<file path="src/rtl/spi_shift_engine.sv">
`default_nettype none
// ============================================================================
//  Module  : spi_shift_engine
//  Purpose : Full-duplex SPI shift engine. A loaded word is shifted out on
//            1, 2 or 4 lanes while the same number of bits is captured from
//            the input lanes. A down-counter tracks the remaining bits and a
//            one-cycle done pulse reports completion with the received word.
//  Ports   : clk, rst_n            clock / async active-low reset
//            load_valid/ready      load handshake (ready only when idle)
//            load_data/len/mode    word, bit count (clamped to SIZE), lanes
//            shift_en, abort       advance one lane group / cancel transfer
//            sdi, sdo              4-bit input / output lanes
//            busy, done            shifting / completion pulse
//            rx_data, rx_len       received word (right-aligned) and length
//  Revision: 1.0 - initial release
// ============================================================================
module spi_shift_engine #(
  parameter int SIZE      = 32,
  parameter bit MSB_FIRST = 1'b1
) (
  input  logic                       clk,
  input  logic                       rst_n,
  input  logic                       load_valid,
  output logic                       load_ready,
  input  logic [SIZE-1:0]            load_data,
  input  logic [$clog2(SIZE+1)-1:0]  load_len,
  input  logic [1:0]                 load_mode,
  input  logic                       shift_en,
  input  logic                       abort,
  input  logic [3:0]                 sdi,
  output logic [3:0]                 sdo,
  output logic                       busy,
  output logic                       done,
  output logic [SIZE-1:0]            rx_data,
  output logic [$clog2(SIZE+1)-1:0]  rx_len
);

  localparam int LW = $clog2(SIZE+1);

  typedef enum logic [1:0] {
    ST_IDLE  = 2'd0,
    ST_SHIFT = 2'd1,
    ST_FIN   = 2'd2
  } state_t;

  state_t          state_q, state_d;
  logic [SIZE-1:0] sreg_q, sreg_d;
  logic [LW-1:0]   cnt_q, cnt_d;
  logic [LW-1:0]   len_q, len_d;
  logic [2:0]      lanes_q, lanes_d;      // active lane count: 1, 2 or 4
  logic [SIZE-1:0] rx_data_q, rx_data_d;
  logic [LW-1:0]   rx_len_q, rx_len_d;

  logic [LW-1:0]   len_clamped;
  logic [LW-1:0]   step;
  logic [3:0]      sdi_used;
  logic [3:0]      sdi_top;
  logic [SIZE-1:0] rx_masked;
  logic [SIZE-1:0] rx_word;

  function automatic logic [SIZE-1:0] bit_rev(input logic [SIZE-1:0] v);
    logic [SIZE-1:0] r;
    for (int i = 0; i < SIZE; i++) begin
      r[i] = v[SIZE-1-i];
    end
    return r;
  endfunction

  assign len_clamped = (load_len > LW'(SIZE)) ? LW'(SIZE) : load_len;

  // Only the lanes in use contribute; a short final group keeps just the
  // most significant 'step' bits of that group.
  always_comb begin
    sdi_used = 4'd0;
    case (lanes_q)
      3'd2:    sdi_used = {2'b00, sdi[1:0]};
      3'd4:    sdi_used = sdi;
      default: sdi_used = {3'b000, sdi[0]};
    endcase
  end

  assign step    = (cnt_q < LW'(lanes_q)) ? cnt_q : LW'(lanes_q);
  assign sdi_top = sdi_used >> (lanes_q - step[2:0]);

  // After the last shift the received bits sit in the low len bits of the
  // shift register, first-received bit most significant.
  assign rx_masked = sreg_q & ~({SIZE{1'b1}} << len_q);
  assign rx_word   = MSB_FIRST ? rx_masked
                               : (bit_rev(rx_masked) >> (LW'(SIZE) - len_q));

  always_comb begin
    state_d   = state_q;
    sreg_d    = sreg_q;
    cnt_d     = cnt_q;
    len_d     = len_q;
    lanes_d   = lanes_q;
    rx_data_d = rx_data_q;
    rx_len_d  = rx_len_q;
    case (state_q)
      ST_IDLE: begin
        if (load_valid) begin
          sreg_d  = MSB_FIRST ? load_data : bit_rev(load_data);
          cnt_d   = len_clamped;
          len_d   = len_clamped;
          case (load_mode)
            2'b01:   lanes_d = 3'd2;
            2'b10:   lanes_d = 3'd4;
            default: lanes_d = 3'd1;
          endcase
          state_d = (len_clamped == '0) ? ST_FIN : ST_SHIFT;
        end
      end
      ST_SHIFT: begin
        if (abort) begin
          state_d = ST_IDLE;
        end else if (shift_en) begin
          sreg_d = (sreg_q << step) | SIZE'(sdi_top);
          cnt_d  = cnt_q - step;
          if (cnt_q == step) begin
            state_d = ST_FIN;
          end
        end
      end
      ST_FIN: begin
        state_d   = ST_IDLE;
        rx_data_d = rx_word;
        rx_len_d  = len_q;
      end
      default: state_d = ST_IDLE;
    endcase
  end

  always_ff @(posedge clk or negedge rst_n) begin
    if (!rst_n) begin
      state_q   <= ST_IDLE;
      sreg_q    <= '0;
      cnt_q     <= '0;
      len_q     <= '0;
      lanes_q   <= '0;
      rx_data_q <= '0;
      rx_len_q  <= '0;
    end else begin
      state_q   <= state_d;
      sreg_q    <= sreg_d;
      cnt_q     <= cnt_d;
      len_q     <= len_d;
      lanes_q   <= lanes_d;
      rx_data_q <= rx_data_d;
      rx_len_q  <= rx_len_d;
    end
  end

  always_comb begin
    sdo = 4'd0;
    if (state_q == ST_SHIFT) begin
      case (lanes_q)
        3'd2:    sdo = {2'b00, sreg_q[SIZE-1 -: 2]};
        3'd4:    sdo = sreg_q[SIZE-1 -: 4];
        default: sdo = {3'b000, sreg_q[SIZE-1]};
      endcase
    end
  end

  assign load_ready = (state_q == ST_IDLE);
  assign busy       = (state_q == ST_SHIFT);
  assign done       = (state_q == ST_FIN);
  assign rx_data    = rx_data_q;
  assign rx_len     = rx_len_q;

endmodule
`default_nettype wire

</file>
<file path="config.mk">
export PLATFORM = ihp-sg13g2
export DESIGN_NAME = spi_shift_engine
export DESIGN_NICKNAME = d
export VERILOG_FILES = /design/src/rtl/spi_shift_engine.sv
export SDC_FILE = /design/constraint.sdc
export NUM_CORES = 1
export LEC_CHECK = 0
export ABC_AREA = 1
export BUFFER_PORTS_ARGS = -buffer_cell sg13g2_buf_2
export CELL_PAD_IN_SITES_DETAIL_PLACEMENT = 0
export CELL_PAD_IN_SITES_GLOBAL_PLACEMENT = 2
export CORE_ASPECT_RATIO = 0.8
export CORE_MARGIN = 17
export CORE_UTILIZATION = 35
export DETAILED_ROUTE_END_ITERATION = 6
export GPL_TIMING_DRIVEN = 0
export PLACE_DENSITY = 0.86
export SLEW_MARGIN = 20
export SYNTH_ARGS = -nofsm -noshare
export SYNTH_HDL_FRONTEND = slang
export SYNTH_SLANG_ARGS = --single-unit
</file>
<file path="constraint.sdc">
create_clock -name clk -period 3.1 [get_ports clk]
set_clock_uncertainty 0.15 [all_clocks]
set_input_delay 0.155 -clock clk [delete_from_list [all_inputs] [get_ports clk]]
set_output_delay 0.155 -clock clk [all_outputs]
set_load 0.02 [all_outputs]
</file>
# After elaboration in Yosys (flattened, before gate mapping)
# Index checks and enable logic that the tools add are counted.
# totals
wordCells	55
ram_bits	0
latchBits	0
output_inout_bits	45
n_memories	0
register_bits	87
rom_bits	0
in_bits	49
# classes
mux	20
bitwise_logic	3
n_lt_le_gt_ge	2
addsub	2
shift	3
eq_ne	12
mul	0
reduce_logical	6
div	0
# ops
operator	n
two-way mux 32 bit	3
one-hot mux 32 bit (2 select lines)	1
AND 32 bit	1
NOT 32 bit	1
OR 32 x 4 -> 32 bit	1
<< shifter 32 x 6 -> 32 bit	1
<< shifter 32 x 6 -> 32 bit, first input constant	1
two-way mux 6 bit	5
one-hot mux 4 bit (2 select lines)	2
one-hot mux 6 bit (2 select lines)	1
two-way mux 2 bit	5
equality test 6 bit	1
greater-than comparator 6 bit, second input constant	1
logical NOT 6 bit	1
< comparator 6 x 3 -> 1 bit	1
inequality test 2 bit, second input constant	3
one-hot mux 3 bit (2 select lines)	1
subtractor 6 bit	1
equality test 2 x 1 -> 1 bit, second input constant	2
equality test 2 bit, second input constant	2
two-way mux 4 bit	1
one-hot mux 2 bit (2 select lines)	1
AND reduction 4 bit	1
>> shifter 4 x 3 -> 4 bit	1
other kinds (9)	9

# Depth between registers and ports, before layout
# Gate-level depths: netlist (run 1).
# logic_depth
ltp_word	8
mapped_depth	16
ltp_nobuf	14

# Worst setup path after synthesis (run 1)
# OpenSTA, ideal clock, no wires.
# synth_timing
path_kind	reg2reg
startpoint	reg lanes_q[0]
endpoint	reg sreg_q[10]
n_path_buf	3
arrival_ns	1.261
setup_slack_ns	1.571
stages_incl_launch_ff	17
setup_ns	0.118
required_time_ns	2.832
synth_period_minus_slack_ns	1.529
path_cell_list	dfrbpq_1 -> inv_2 -> nor2_2 -> nand2_1 -> nand3_1 -> buf_2 -> nand2_2 -> nand2_2 -> buf_8 -> nand2_2 -> buf_8 -> nand2_2 -> nand3_1 -> nand3_1 -> nand2_2 -> nor2b_2 -> nor2b_1
# synth_between
elab_chain_len	7
# synth_rtl
item	line_no	text
start: declaration	50	logic [2:0] lanes_q, lanes_d;
start signal: assignment	147	lanes_q <= lanes_d;
< comparator 6 x 3 -> 1 bit	82	assign step = (cnt_q < LW'(lanes_q)) ? cnt_q : LW'(lanes_q);
two-way mux 6 bit *	82	
<< shifter 32 x 6 -> 32 bit *	117	sreg_d = (sreg_q << step) | SIZE'(sdi_top);
OR 32 x 4 -> 32 bit *	117	
two-way mux 32 bit *	116	end else if (shift_en) begin
two-way mux 32 bit *	114	if (abort) begin
one-hot mux 32 bit (2 select lines) *	99	case (state_q)
end signal: assignment	144	sreg_q <= sreg_d;
end: declaration	47	logic [SIZE-1:0] sreg_q, sreg_d;
# Mark *: on every way between the ends. The rest lies on a longest branch, timed or not. The select of a mux whose other input is x is not followed.
# A chain may end at the register's enable or synchronous reset.

# Final worst setup path (run 1)
# layout_timing
startpoint	reg lanes_q[0]
endpoint	reg sreg_q[16]
# The elaborated chain is that of the path after synthesis.

==> results of run 1 <==
cell families (layout without fill, tap and decap cells):
| family | count (synthesis) | after routing | synth area share, % |
|---|---|---|---|
| xor+xnor | 2 | 2 | 0.271 |
| flops | 87 | 87 | 39.8 |
| simple gates | 478 | 478 | 40.2 |
| compound gates | 122 | 122 | 10.5 |
| buf+inv | 113 | 313 | 9.14 |
synth_stat cells:
cell,n
a21o_1,3
a21oi_1,49
a221oi_1,1
a22oi_1,3
buf_1,14
buf_2,5
buf_4,13
buf_8,8
dfrbpq_1,87
dlygate4sd2_1,4
inv_1,62
inv_2,5
inv_4,2
nand2_1,97
nand2_2,57
nand2b_1,31
nand2b_2,2
nand3_1,179
nand3b_1,1
nand4_1,1
nor2_1,40
nor2_2,3
nor2b_1,33
nor2b_2,25
nor3_1,7
nor4_1,2
o21ai_1,66
xnor2_1,1
xor2_1,1
flip-flops by register name, indices dropped and copies added (netlist names):
register / flops
rx_len: 6
sreg_q: 32
cnt_q: 6
lanes_q: 3
rx_data: 32
state_q: 2
len_q: 6
power groups by stage:
| stage | Combinational [mW] | Sequential [mW] | Clock, mW |
|---|---|---|---|
| final | 3.39 | 2.56 | 1.15 |
| after global routing | 3.75 | 2.62 | 1.22 |
| after CTS | 3.37 | 2.57 | 1.17 |
| after detailed placement | 3.33 | 2.58 | 0 |
| after global placement | 3.17 | 2.58 | 0 |
| after floorplan | 2.23 | 2.53 | 0 |
final cells by class:
class                   instances  area share, %
clock buffers                  17           5.70
multi-input cells             602           41.6
repair buffers                174           12.5
plain buffers                  44           4.43
inverters                      69           3.01
clock inverters                 9          0.372
flip-flops and latches         87           32.4
placed cells by master, fill, tap and decap left out, types with 3 or more instances in the layout:
| master | Yosys | final |
|---|---|---|
| nor2_1 | 40 | 40 |
| nand2_1 | 97 | 97 |
| buf_1 | 14 | 71 |
| inv_2 | 5 | 5 |
| buf_2 | 5 | 98 |
| nor3_1 | 7 | 7 |
| nand2b_1 | 31 | 31 |
| inv_1 | 62 | 71 |
| nand2_2 | 57 | 57 |
| nor2_2 | 3 | 3 |
| buf_4 | 13 | 13 |
| dlygate4sd2_1 | 4 | 4 |
| a21o_1 | 3 | 3 |
| buf_8 | 8 | 9 |
| nor2b_1 | 33 | 33 |
| o21ai_1 | 66 | 66 |
| nand3_1 | 179 | 179 |
| dfrbpq_1 | 87 | 87 |
| dlygate4sd3_1 | 0 | 24 |
| a22oi_1 | 3 | 3 |
| a21oi_1 | 49 | 49 |
| buf_16 | 0 | 16 |
| nor2b_2 | 25 | 25 |
layer usage:
layer / global-route usage, % / share of wire, % / vias up
Metal1: - / - / 3126
Metal2: 20.6 / 47 / 2774
Metal3: 17.2 / 50 / 116
Metal4: 0.178 / 2.8 / 2
Metal5: 0 / 0.029 / -
worst paths after layout:
path                                from          to  slack (ns)  cells after the start
max                           lanes_q[0]  sreg_q[16]        0.65                     19
min                        load_data[13]  sreg_q[13]       0.008                      5
max reg2reg                   lanes_q[0]  sreg_q[16]        0.65                     19
min reg2reg                    rx_len[0]   rx_len[0]        0.14                      2
max in group asynchronous          rst_n    len_q[2]        2.11                      4
min in group asynchronous          rst_n  sreg_q[15]        0.10                      2
metrics by stage:
| step | area [sq um] | total power, mW | hold WS [ns] | worst slack [ns] |
|---|---|---|---|---|
| after floorplan | 10700 | 4.76 | 0.102 | 1.57 |
| after global placement | 11500 | 5.75 | 0.129 | 1.20 |
| after detailed placement | 12000 | 5.91 | 0.130 | 0.707 |
| after CTS | 13200 | 7.11 | 0.000249 | 0.698 |
| after global routing | 13200 | 7.59 | 0.0135 | 0.446 |
| final | 13200 | 7.11 | 0.00849 | 0.646 |
critical path, stage by stage, from the launching register on:
cell and delay [ns]:
dfrbpq_1 0.27, inv_2 0.07, nor2_2 0.11, nand2_1 0.07, nand3_1 0.05, buf_2 0.10, nand2_2 0.06, buf_1 0.16
nand2_2 0.06, buf_8 0.08, buf_1 0.20, nand2_2 0.18, buf_8 0.12, buf_1 0.23, nand2_2 0.07, nand3_1 0.11
nand3_1 0.09, nand2_2 0.06, nor2b_2 0.07, nor2b_1 0.04
==> run_results.csv, run 1 <==
group,metric,value,unit
layout,n_antenna_cell,0,
pwr,p_leak,1090,nW
place,dp_hpwl,25.0,mm
drt,wl_metal4,859,um
setup_path,worstPathArrival,2.49,ns
floorplanning,die_width,230,um
layout,drive_gt1_share,23.0,%
status,status,"complete, but fails checks",
layout,final_util,44.6,%
timing,setup-violations-final,0,
clock_network,cts_resized,0,
pwr,clock_power_share,16.2,%
clock_network,cts.sink_count,87,
timing,setup_tns,0,ns
clock_network,path_clk_slew,0.03,ns
drt,route.vias.total,6018,
layout,final-instance-count-excl-fill,1002,
drt,postRouteAntennaNets,0,
place,place.detailed.instances,952,
timing,rsz0062_at_grt,"no",
synth,yosys.area.top_type_share,39.8,%
drt,drc,0,
synth,seq_area_frac_synth,39.8,%
clock_network,cts_buffers,17,
clock_network,htreeDepth,4,
flow_run,maxCapViolCount,0,
floorplanning,initial_core_util,36.3,%
floorplanning,io_pins,94,
synth,synth_area_leader_cell,"dfrbpq_1",
setup_path,crit_type,"flip-flop to flip-flop",
floorplanning,fp.coreArea,29500,sq um
pwr,irDropWorstVdd,19200,uV
pwr,pwr_density_cell,541,nW/um^2
synth,synth_nets,851,
drt,drt_pass1_iterations,4,
global_routing,grt_pass1_wl,46.1,mm
pwr,power_switching,2.76,mW
pwr,combPwrFrac,47.7,%
global_routing,grt_max_degree,17,
synth,synth-seq-cells,87,
synth,ys_types,29,
clock_network,clock_latency,0.30,ns
place,io_buffer_count,93,
pwr,seq_power_share,36.1,%
timing,worstMarginPinSlew,0.332,ns
synth,netlist_area,10700,sq um
clock_network,ctsLongestPathBuffers,2,
pwr,p_int,4.35,mW
synth,syn_inst,802,
floorplanning,design.die.area,43700,sq um
setup_path,start_kind,"flip-flop",
floorplanning,die_y,190,um
timing,drv_fanout,1,
setup_path,required,3.14,ns
status,violations,"max-fanout violations",
place,place_congestion,0.479,
timing,timing.fmax,407,MHz
timing,post-route-min-period,2.45,ns
drt,vias_per_cell,6.01,
timing,timing.slew.headroom,86.7,%
layout,nFillCells,1886,
drt,drtIter0Drc,331,
global_routing,grt_pass1_vias,6430,
drt,wl_metal2,14.4,mm
global_routing,gr-total-overflow,0,
drt,route.detailed.wl_per_inst,30.6,um
layout,seq_area,4260,sq um
setup_path,critPathCaptureType,"flip-flop",
pwr,swShare,38.8,%
synth,synth_area_leaders,"dfrbpq_1 40%, nand3_1 15%, nand2_1 6.6%, nand2_2 5.8%, o21ai_1 5.6%",
global_routing,grt_usage,9.42,%
drt,routed_wl,30.7,mm
clock_network,cts_root_buf,"buf_8",
timing,hold_viol_final,0,
floorplanning,rows,40,
synth,syn_avg_cell_area,13.3,sq um
setup_path,path_max_fanout,8,
hold_path,hold_path_class,"primary input to flip-flop",
global_routing,antenna_found_initial,0,
clock_network,hold_buffers,24,
timing,slew_violations,0,
synth,synth-warning-count,1,
clock_network,cts_tree,"built",
timing,period_share,79.2,%
drt,dr_wl_metal3,15.4,mm
layout,syn_to_final_growth,22.9,%
layout,multi_input_area,5460,sq um
floorplanning,n_tap_cell,0,
clock_network,postCtsSetupBuffers,0,
layout,nNetsFinal,1044,
Note: power is estimated with default switching activity, not from simulation.
==> inputs of run 2 (changes only) <==
- clock period: 3.1 -> 2.4 ns (I/O delays scaled with it)
==> run_results.csv, run 2 (synthesized netlist as in run 1, its figures left out) <==
group,metric,value,unit
hold_path,min_from,"load_data[20]",
setup_path,critPathSlowestCell,"dfrbpq_1",
layout,final_area,13500,sq um
place,io_buffer_count,93,
floorplanning,rows,40,
place,place_congestion,0.479,
setup_path,worstPathArrival,2.21,ns
timing,slew_violations,0,
clock_network,cts_root_buf,"buf_8",
setup_path,crit_type,"flip-flop to flip-flop",
pwr,clock_power_share,16.1,%
pwr,irDropWorstVdd,26100,uV
drt,routed_wl,30.8,mm
setup_path,crit_chain,"inv_4 -> nand3_1 -> nor2_2 -> nand2_2 -> buf_2 -> nand2_2 -> buf_8 -> buf_2 -> nand2_2 -> buf_1 -> buf_8 -> buf_4 -> nand2_2 -> nand3_1 -> nand3_1 -> nand2_2 -> nor2b_2 -> nor2b_1",
setup_path,slowest_delay,0.21,ns
setup_path,path_max_fanout,8,
pwr,power_switching,3.56,mW
drt,postRouteAntennaNets,0,
global_routing,grt_pass1_vias,6532,
layout,layout_commonest_cell,"nand3_1",
pwr,p_leak,1070,nW
timing,drv_fanout,1,
status,status,"complete, but fails checks",
setup_path,crit_start,"cnt_q[3]",
flow_run,maxCapViolCount,0,
global_routing,gr-total-overflow,0,
layout,final_util,45.9,%
global_routing,grt_usage,9.46,%
layout,nFillCells,1864,
timing,hold_viol_final,0,
clock_network,path_clk_slew,0.03,ns
pwr,p_int,5.66,mW
pwr,seq_power_share,35.9,%
setup_path,reg2reg_to,"sreg_q[20]",
floorplanning,io_pins,94,
timing,setup_slack,0.222,ns
clock_network,htreeDepth,4,
setup_path,required,2.43,ns
layout,drive_gt1_share,23.1,%
global_routing,grt_pass1_wl,46.5,mm
pwr,pwr_density_cell,682,nW/um^2
place,dpl_cell_area,12000,sq um
setup_path,rr_startpoint,"cnt_q[3]",
pwr,swShare,38.6,%
layout,final_cell_mix,"179 x nand3_1, 102 x buf_2, 97 x nand2_1",
timing,worstMarginPinSlew,0.322,ns
floorplanning,design.die.area,43700,sq um
timing,rsz0062_at_grt,"no",
drt,vias_per_cell,5.94,
floorplanning,die_y,190,um
clock_network,clock_latency,0.30,ns
timing,setup_tns,0,ns
floorplanning,die_width,230,um
floorplanning,initial_core_util,36.3,%
timing,period_share,90.7,%
drt,route.vias.total,6085,
place,dp_slack,0.00743,ns
global_routing,antenna_found_initial,0,
drt,route.detailed.wl_per_inst,30.1,um
layout,n_antenna_cell,0,
hold_path,hold_path_class,"primary input to flip-flop",
status,violations,"max-fanout violations",
drt,drt_pass1_iterations,4,
setup_path,rrSetupSlack,0.22,ns
clock_network,cts_tree,"built",
timing,timing.fmax,459,MHz
clock_network,cts.sink_count,87,
setup_path,critPathCaptureType,"flip-flop",
timing,timing.slew.headroom,87.2,%
clock_network,cts_buffers,17,
setup_path,path_common_cell,"nand2_2",
floorplanning,n_tap_cell,0,
setup_path,start_kind,"flip-flop",
layout,syn_to_final_growth,26.3,%
floorplanning,fp.coreArea,29500,sq um
timing,hold_ws,0.0331,ns
drt,drc,0,
pwr,combPwrFrac,47.9,%
clock_network,ctsLongestPathBuffers,2,
layout,nNetsFinal,1066,
timing,post-route-min-period,2.18,ns
setup_path,worstRegToRegCells,18,
global_routing,grt_max_degree,17,
timing,setup-violations-final,0,
hold_path,worstHoldPathCells,5,
drt,drtIter0Drc,369,
place,dp_hpwl,25.0,mm
setup_path,endpoint,"sreg_q[20]",
## run 2: worst min path at each step
stage / slack (ns) / to
5_1_grt: 0.05 / sreg_q[15]
2_1_floorplan: 0.07 / cnt_q[0]
6_report: 0.03 / sreg_q[20]
3_3_place_gp: 0.13 / rx_data[29]
3_5_place_dp: 0.13 / rx_data[25]
4_1_cts: 0.009 / sreg_q[20]
## run 2: critical path: cells and delay by family, from the launching register on
| kind | cells | cell delay [ns] |
|---|---|---|
| buffers and inverters | 7 | 0.70 |
| flip-flops | 1 | 0.21 |
| AND/OR/NAND/NOR | 11 | 0.99 |
## run 2: timing repair
action	4_1_cts	5_1_grt
hold buffers	44	0
setup endpoints to repair	1	30
pin swaps	1	0
setup buffers	0	2
resized for setup	1	8
hold endpoints to repair	46	0
## run 2: stage by stage
step                total power, mW  cells
global route                   9.85   1024
finish                         9.22   1024
detailed placement             7.64    952
floorplan                      6.15    802
global placement               7.43    895
CTS                            9.20   1022
## run 2: area by class of cell
cell class | count | area, sq um | share of cell area (%)
Sequential cell | 87 | 4260 | 31.5
Buffer | 44 | 582 | 4.31
Clock buffer | 17 | 749 | 5.54
Timing Repair Buffer | 196 | 2010 | 14.9
Multi-Input combinational cell | 602 | 5460 | 40.4
Inverter | 69 | 396 | 2.93
Clock inverter | 9 | 49.0 | 0.362
## run 2: power by group through the flow
stage	sequential [mW]	combinational, mW	clock [mW]
CTS	3.32	4.37	1.51
global placement	3.34	4.09	0
finish	3.31	4.42	1.49
global route	3.39	4.89	1.57
floorplan	3.27	2.88	0
detailed placement	3.33	4.30	0
## run 2: per-layer routing
layer	up-vias	GRT usage [%]	wire length [um]
Metal1	3173	-	-
Metal2	2761	20.7	14300
Metal3	144	17.3	15300
Metal4	7	0.178	1030
Metal5	-	0	204
==> inputs of run 3 (changes only) <==
- clock period: 2.4 -> 2.25 ns (I/O delays scaled with it)
==> run_results.csv, run 3 (synthesized netlist as in run 1, its figures left out) <==
group,metric,value,unit
setup_path,critPathBufInv,8,
floorplanning,n_tap_cell,0,
pwr,irDropWorstVdd,14500,uV
timing,period_share,92.1,%
layout,layout_commonest_cell,"nand3_1",
setup_path,start_kind,"flip-flop",
pwr,clock_power_share,16.1,%
setup_path,path_common_cell,"nand2_2",
global_routing,grt_pass1_vias,6554,
setup_path,crit_chain,"inv_2 -> nor2_1 -> inv_1 -> nand3_1 -> buf_2 -> nand2_2 -> buf_4 -> nand2_2 -> buf_8 -> buf_2 -> nand2_2 -> buf_8 -> buf_4 -> nand2_2 -> nand3_1 -> nand3_1 -> nand2_2 -> nor2b_2 -> nor2b_1",
layout,final_cell_mix,"179 x nand3_1, 105 x buf_2, 97 x nand2_1",
pwr,p_int,6.06,mW
timing,post-route-min-period,2.07,ns
status,status,"complete, but fails checks",
layout,nFillCells,1864,
clock_network,cts_root_buf,"buf_8",
setup_path,crit_type,"flip-flop to flip-flop",
timing,setup_slack,0.177,ns
floorplanning,rows,40,
global_routing,grt_usage,9.49,%
global_routing,grt_pass1_wl,46.6,mm
floorplanning,die_width,230,um
pwr,pwr_density_cell,729,nW/um^2
timing,slew_violations,0,
pwr,p_leak,1070,nW
place,dp_hpwl,25.0,mm
drt,postRouteAntennaNets,0,
global_routing,antenna_found_initial,0,
place,dpl_cell_area,12000,sq um
floorplanning,initial_core_util,36.3,%
hold_path,hold_path_class,"primary input to flip-flop",
setup_path,path_max_fanout,8,
pwr,swShare,38.7,%
timing,worstMarginPinSlew,0.320,ns
timing,setup-violations-final,0,
flow_run,maxCapViolCount,0,
drt,vias_per_cell,5.99,
floorplanning,io_pins,94,
drt,drt_pass1_iterations,4,
pwr,seq_power_share,35.7,%
drt,drtIter0Drc,349,
setup_path,required,2.28,ns
global_routing,grt_max_degree,17,
pwr,combPwrFrac,48.2,%
timing,timing.fmax,482,MHz
pwr,power_switching,3.82,mW
clock_network,ctsLongestPathBuffers,2,
layout,nNetsFinal,1069,
floorplanning,fp.coreArea,29500,sq um
timing,setup_tns,0,ns
clock_network,cts_tree,"built",
floorplanning,design.die.area,43700,sq um
clock_network,cts_buffers,17,
timing,hold_ws,0.0168,ns
clock_network,path_clk_slew,0.03,ns
timing,rsz0062_at_grt,"no",
timing,timing.slew.headroom,87.2,%
place,io_buffer_count,93,
layout,syn_to_final_growth,26.7,%
status,violations,"max-fanout violations",
layout,final_area,13600,sq um
place,place_congestion,0.479,
layout,drive_gt1_share,23.6,%
timing,drv_fanout,1,
drt,drc,0,
global_routing,gr-total-overflow,0,
setup_path,critPathSlowestCell,"dfrbpq_1",
clock_network,clock_latency,0.30,ns
clock_network,htreeDepth,4,
drt,route.vias.total,6151,
drt,route.detailed.wl_per_inst,30.0,um
drt,routed_wl,30.9,mm
setup_path,critPathCaptureType,"flip-flop",
clock_network,cts.sink_count,87,
floorplanning,die_y,190,um
setup_path,slowest_delay,0.24,ns
setup_path,worstPathArrival,2.10,ns
layout,n_antenna_cell,0,
place,dp_slack,-0.143,ns
timing,hold_viol_final,0,
setup_path,critPathTopFamily,"buffers and inverters",
[run 3: changes by cell type in the layout (fill, tap and decap cells not counted)]
| cell | change |
|---|---|
| buf_2 | +3 |
| buf_1 | -3 |
| buf_4 | +2 |
| dlygate4sd3_1 | +1 |
[run 3: layout make-up]
type / instances / area, sq um / area share (%)
clock buffers: 17 / 749 / 5.52
multi-input cells: 602 / 5460 / 40.3
repair buffers: 199 / 2060 / 15.2
clock inverters: 9 / 49.0 / 0.361
flip-flops and latches: 87 / 4260 / 31.4
plain buffers: 44 / 582 / 4.29
inverters: 69 / 396 / 2.92
[run 3: power by group through the flow]
stage               logic (mW)  clock network, mW  registers, mW
floorplan                 3.07                  0           3.49
global placement          4.37                  0           3.56
detailed placement        4.59                  0           3.56
CTS                       4.69               1.61           3.54
global route              5.25               1.67           3.62
finish                    4.76               1.59           3.53
[run 3: worst paths after layout]
kind                                from    endpoint  slack (ns)  cells past startpoint
max in group asynchronous          rst_n    len_q[2]        1.30                      4
hold / removal             load_data[20]  sreg_q[20]        0.02                      5
hold reg to reg                rx_len[0]   rx_len[0]        0.14                      2
min in group asynchronous          rst_n  sreg_q[15]        0.06                      2
setup / recovery              lanes_q[1]  sreg_q[20]        0.18                     19
setup reg to reg              lanes_q[1]  sreg_q[20]        0.18                     19
[run 3: metrics by stage]
stage	power [mW]	instances	utilization [%]
4_1_cts	9.84	1025	45.9
2_1_floorplan	6.56	802	-
5_1_grt	10.5	1027	46.0
3_3_place_gp	7.93	895	39.2
3_5_place_dp	8.15	952	40.6
6_report	9.89	1027	46.0
[run 3: timing repair]
item                                   4_1_cts  5_1_grt
setup buffers                                2        2
endpoints found under the hold margin       46        0
pin swaps                                    1        1
resized for setup                            4       12
setup endpoints to repair                   30       31
hold buffers                                45        0
[run 3: per-layer routing]
metal / routed length, um / GRT usage, % / vias up / part of all wire [%]
Metal1: - / - / 3179 / -
Metal2: 14400 / 20.8 / 2837 / 47
Metal3: 15500 / 17.3 / 130 / 50
Metal4: 915 / 0.109 / 5 / 3.0
Metal5: 38 / 0 / - / 0.12
[run 3: worst min-delay path: stages]
cell and delay [ns]:
buf_2 0.06, a21oi_1 0.09, nand2_2 0.05, nor2b_2 0.04
nor2b_1 0.04
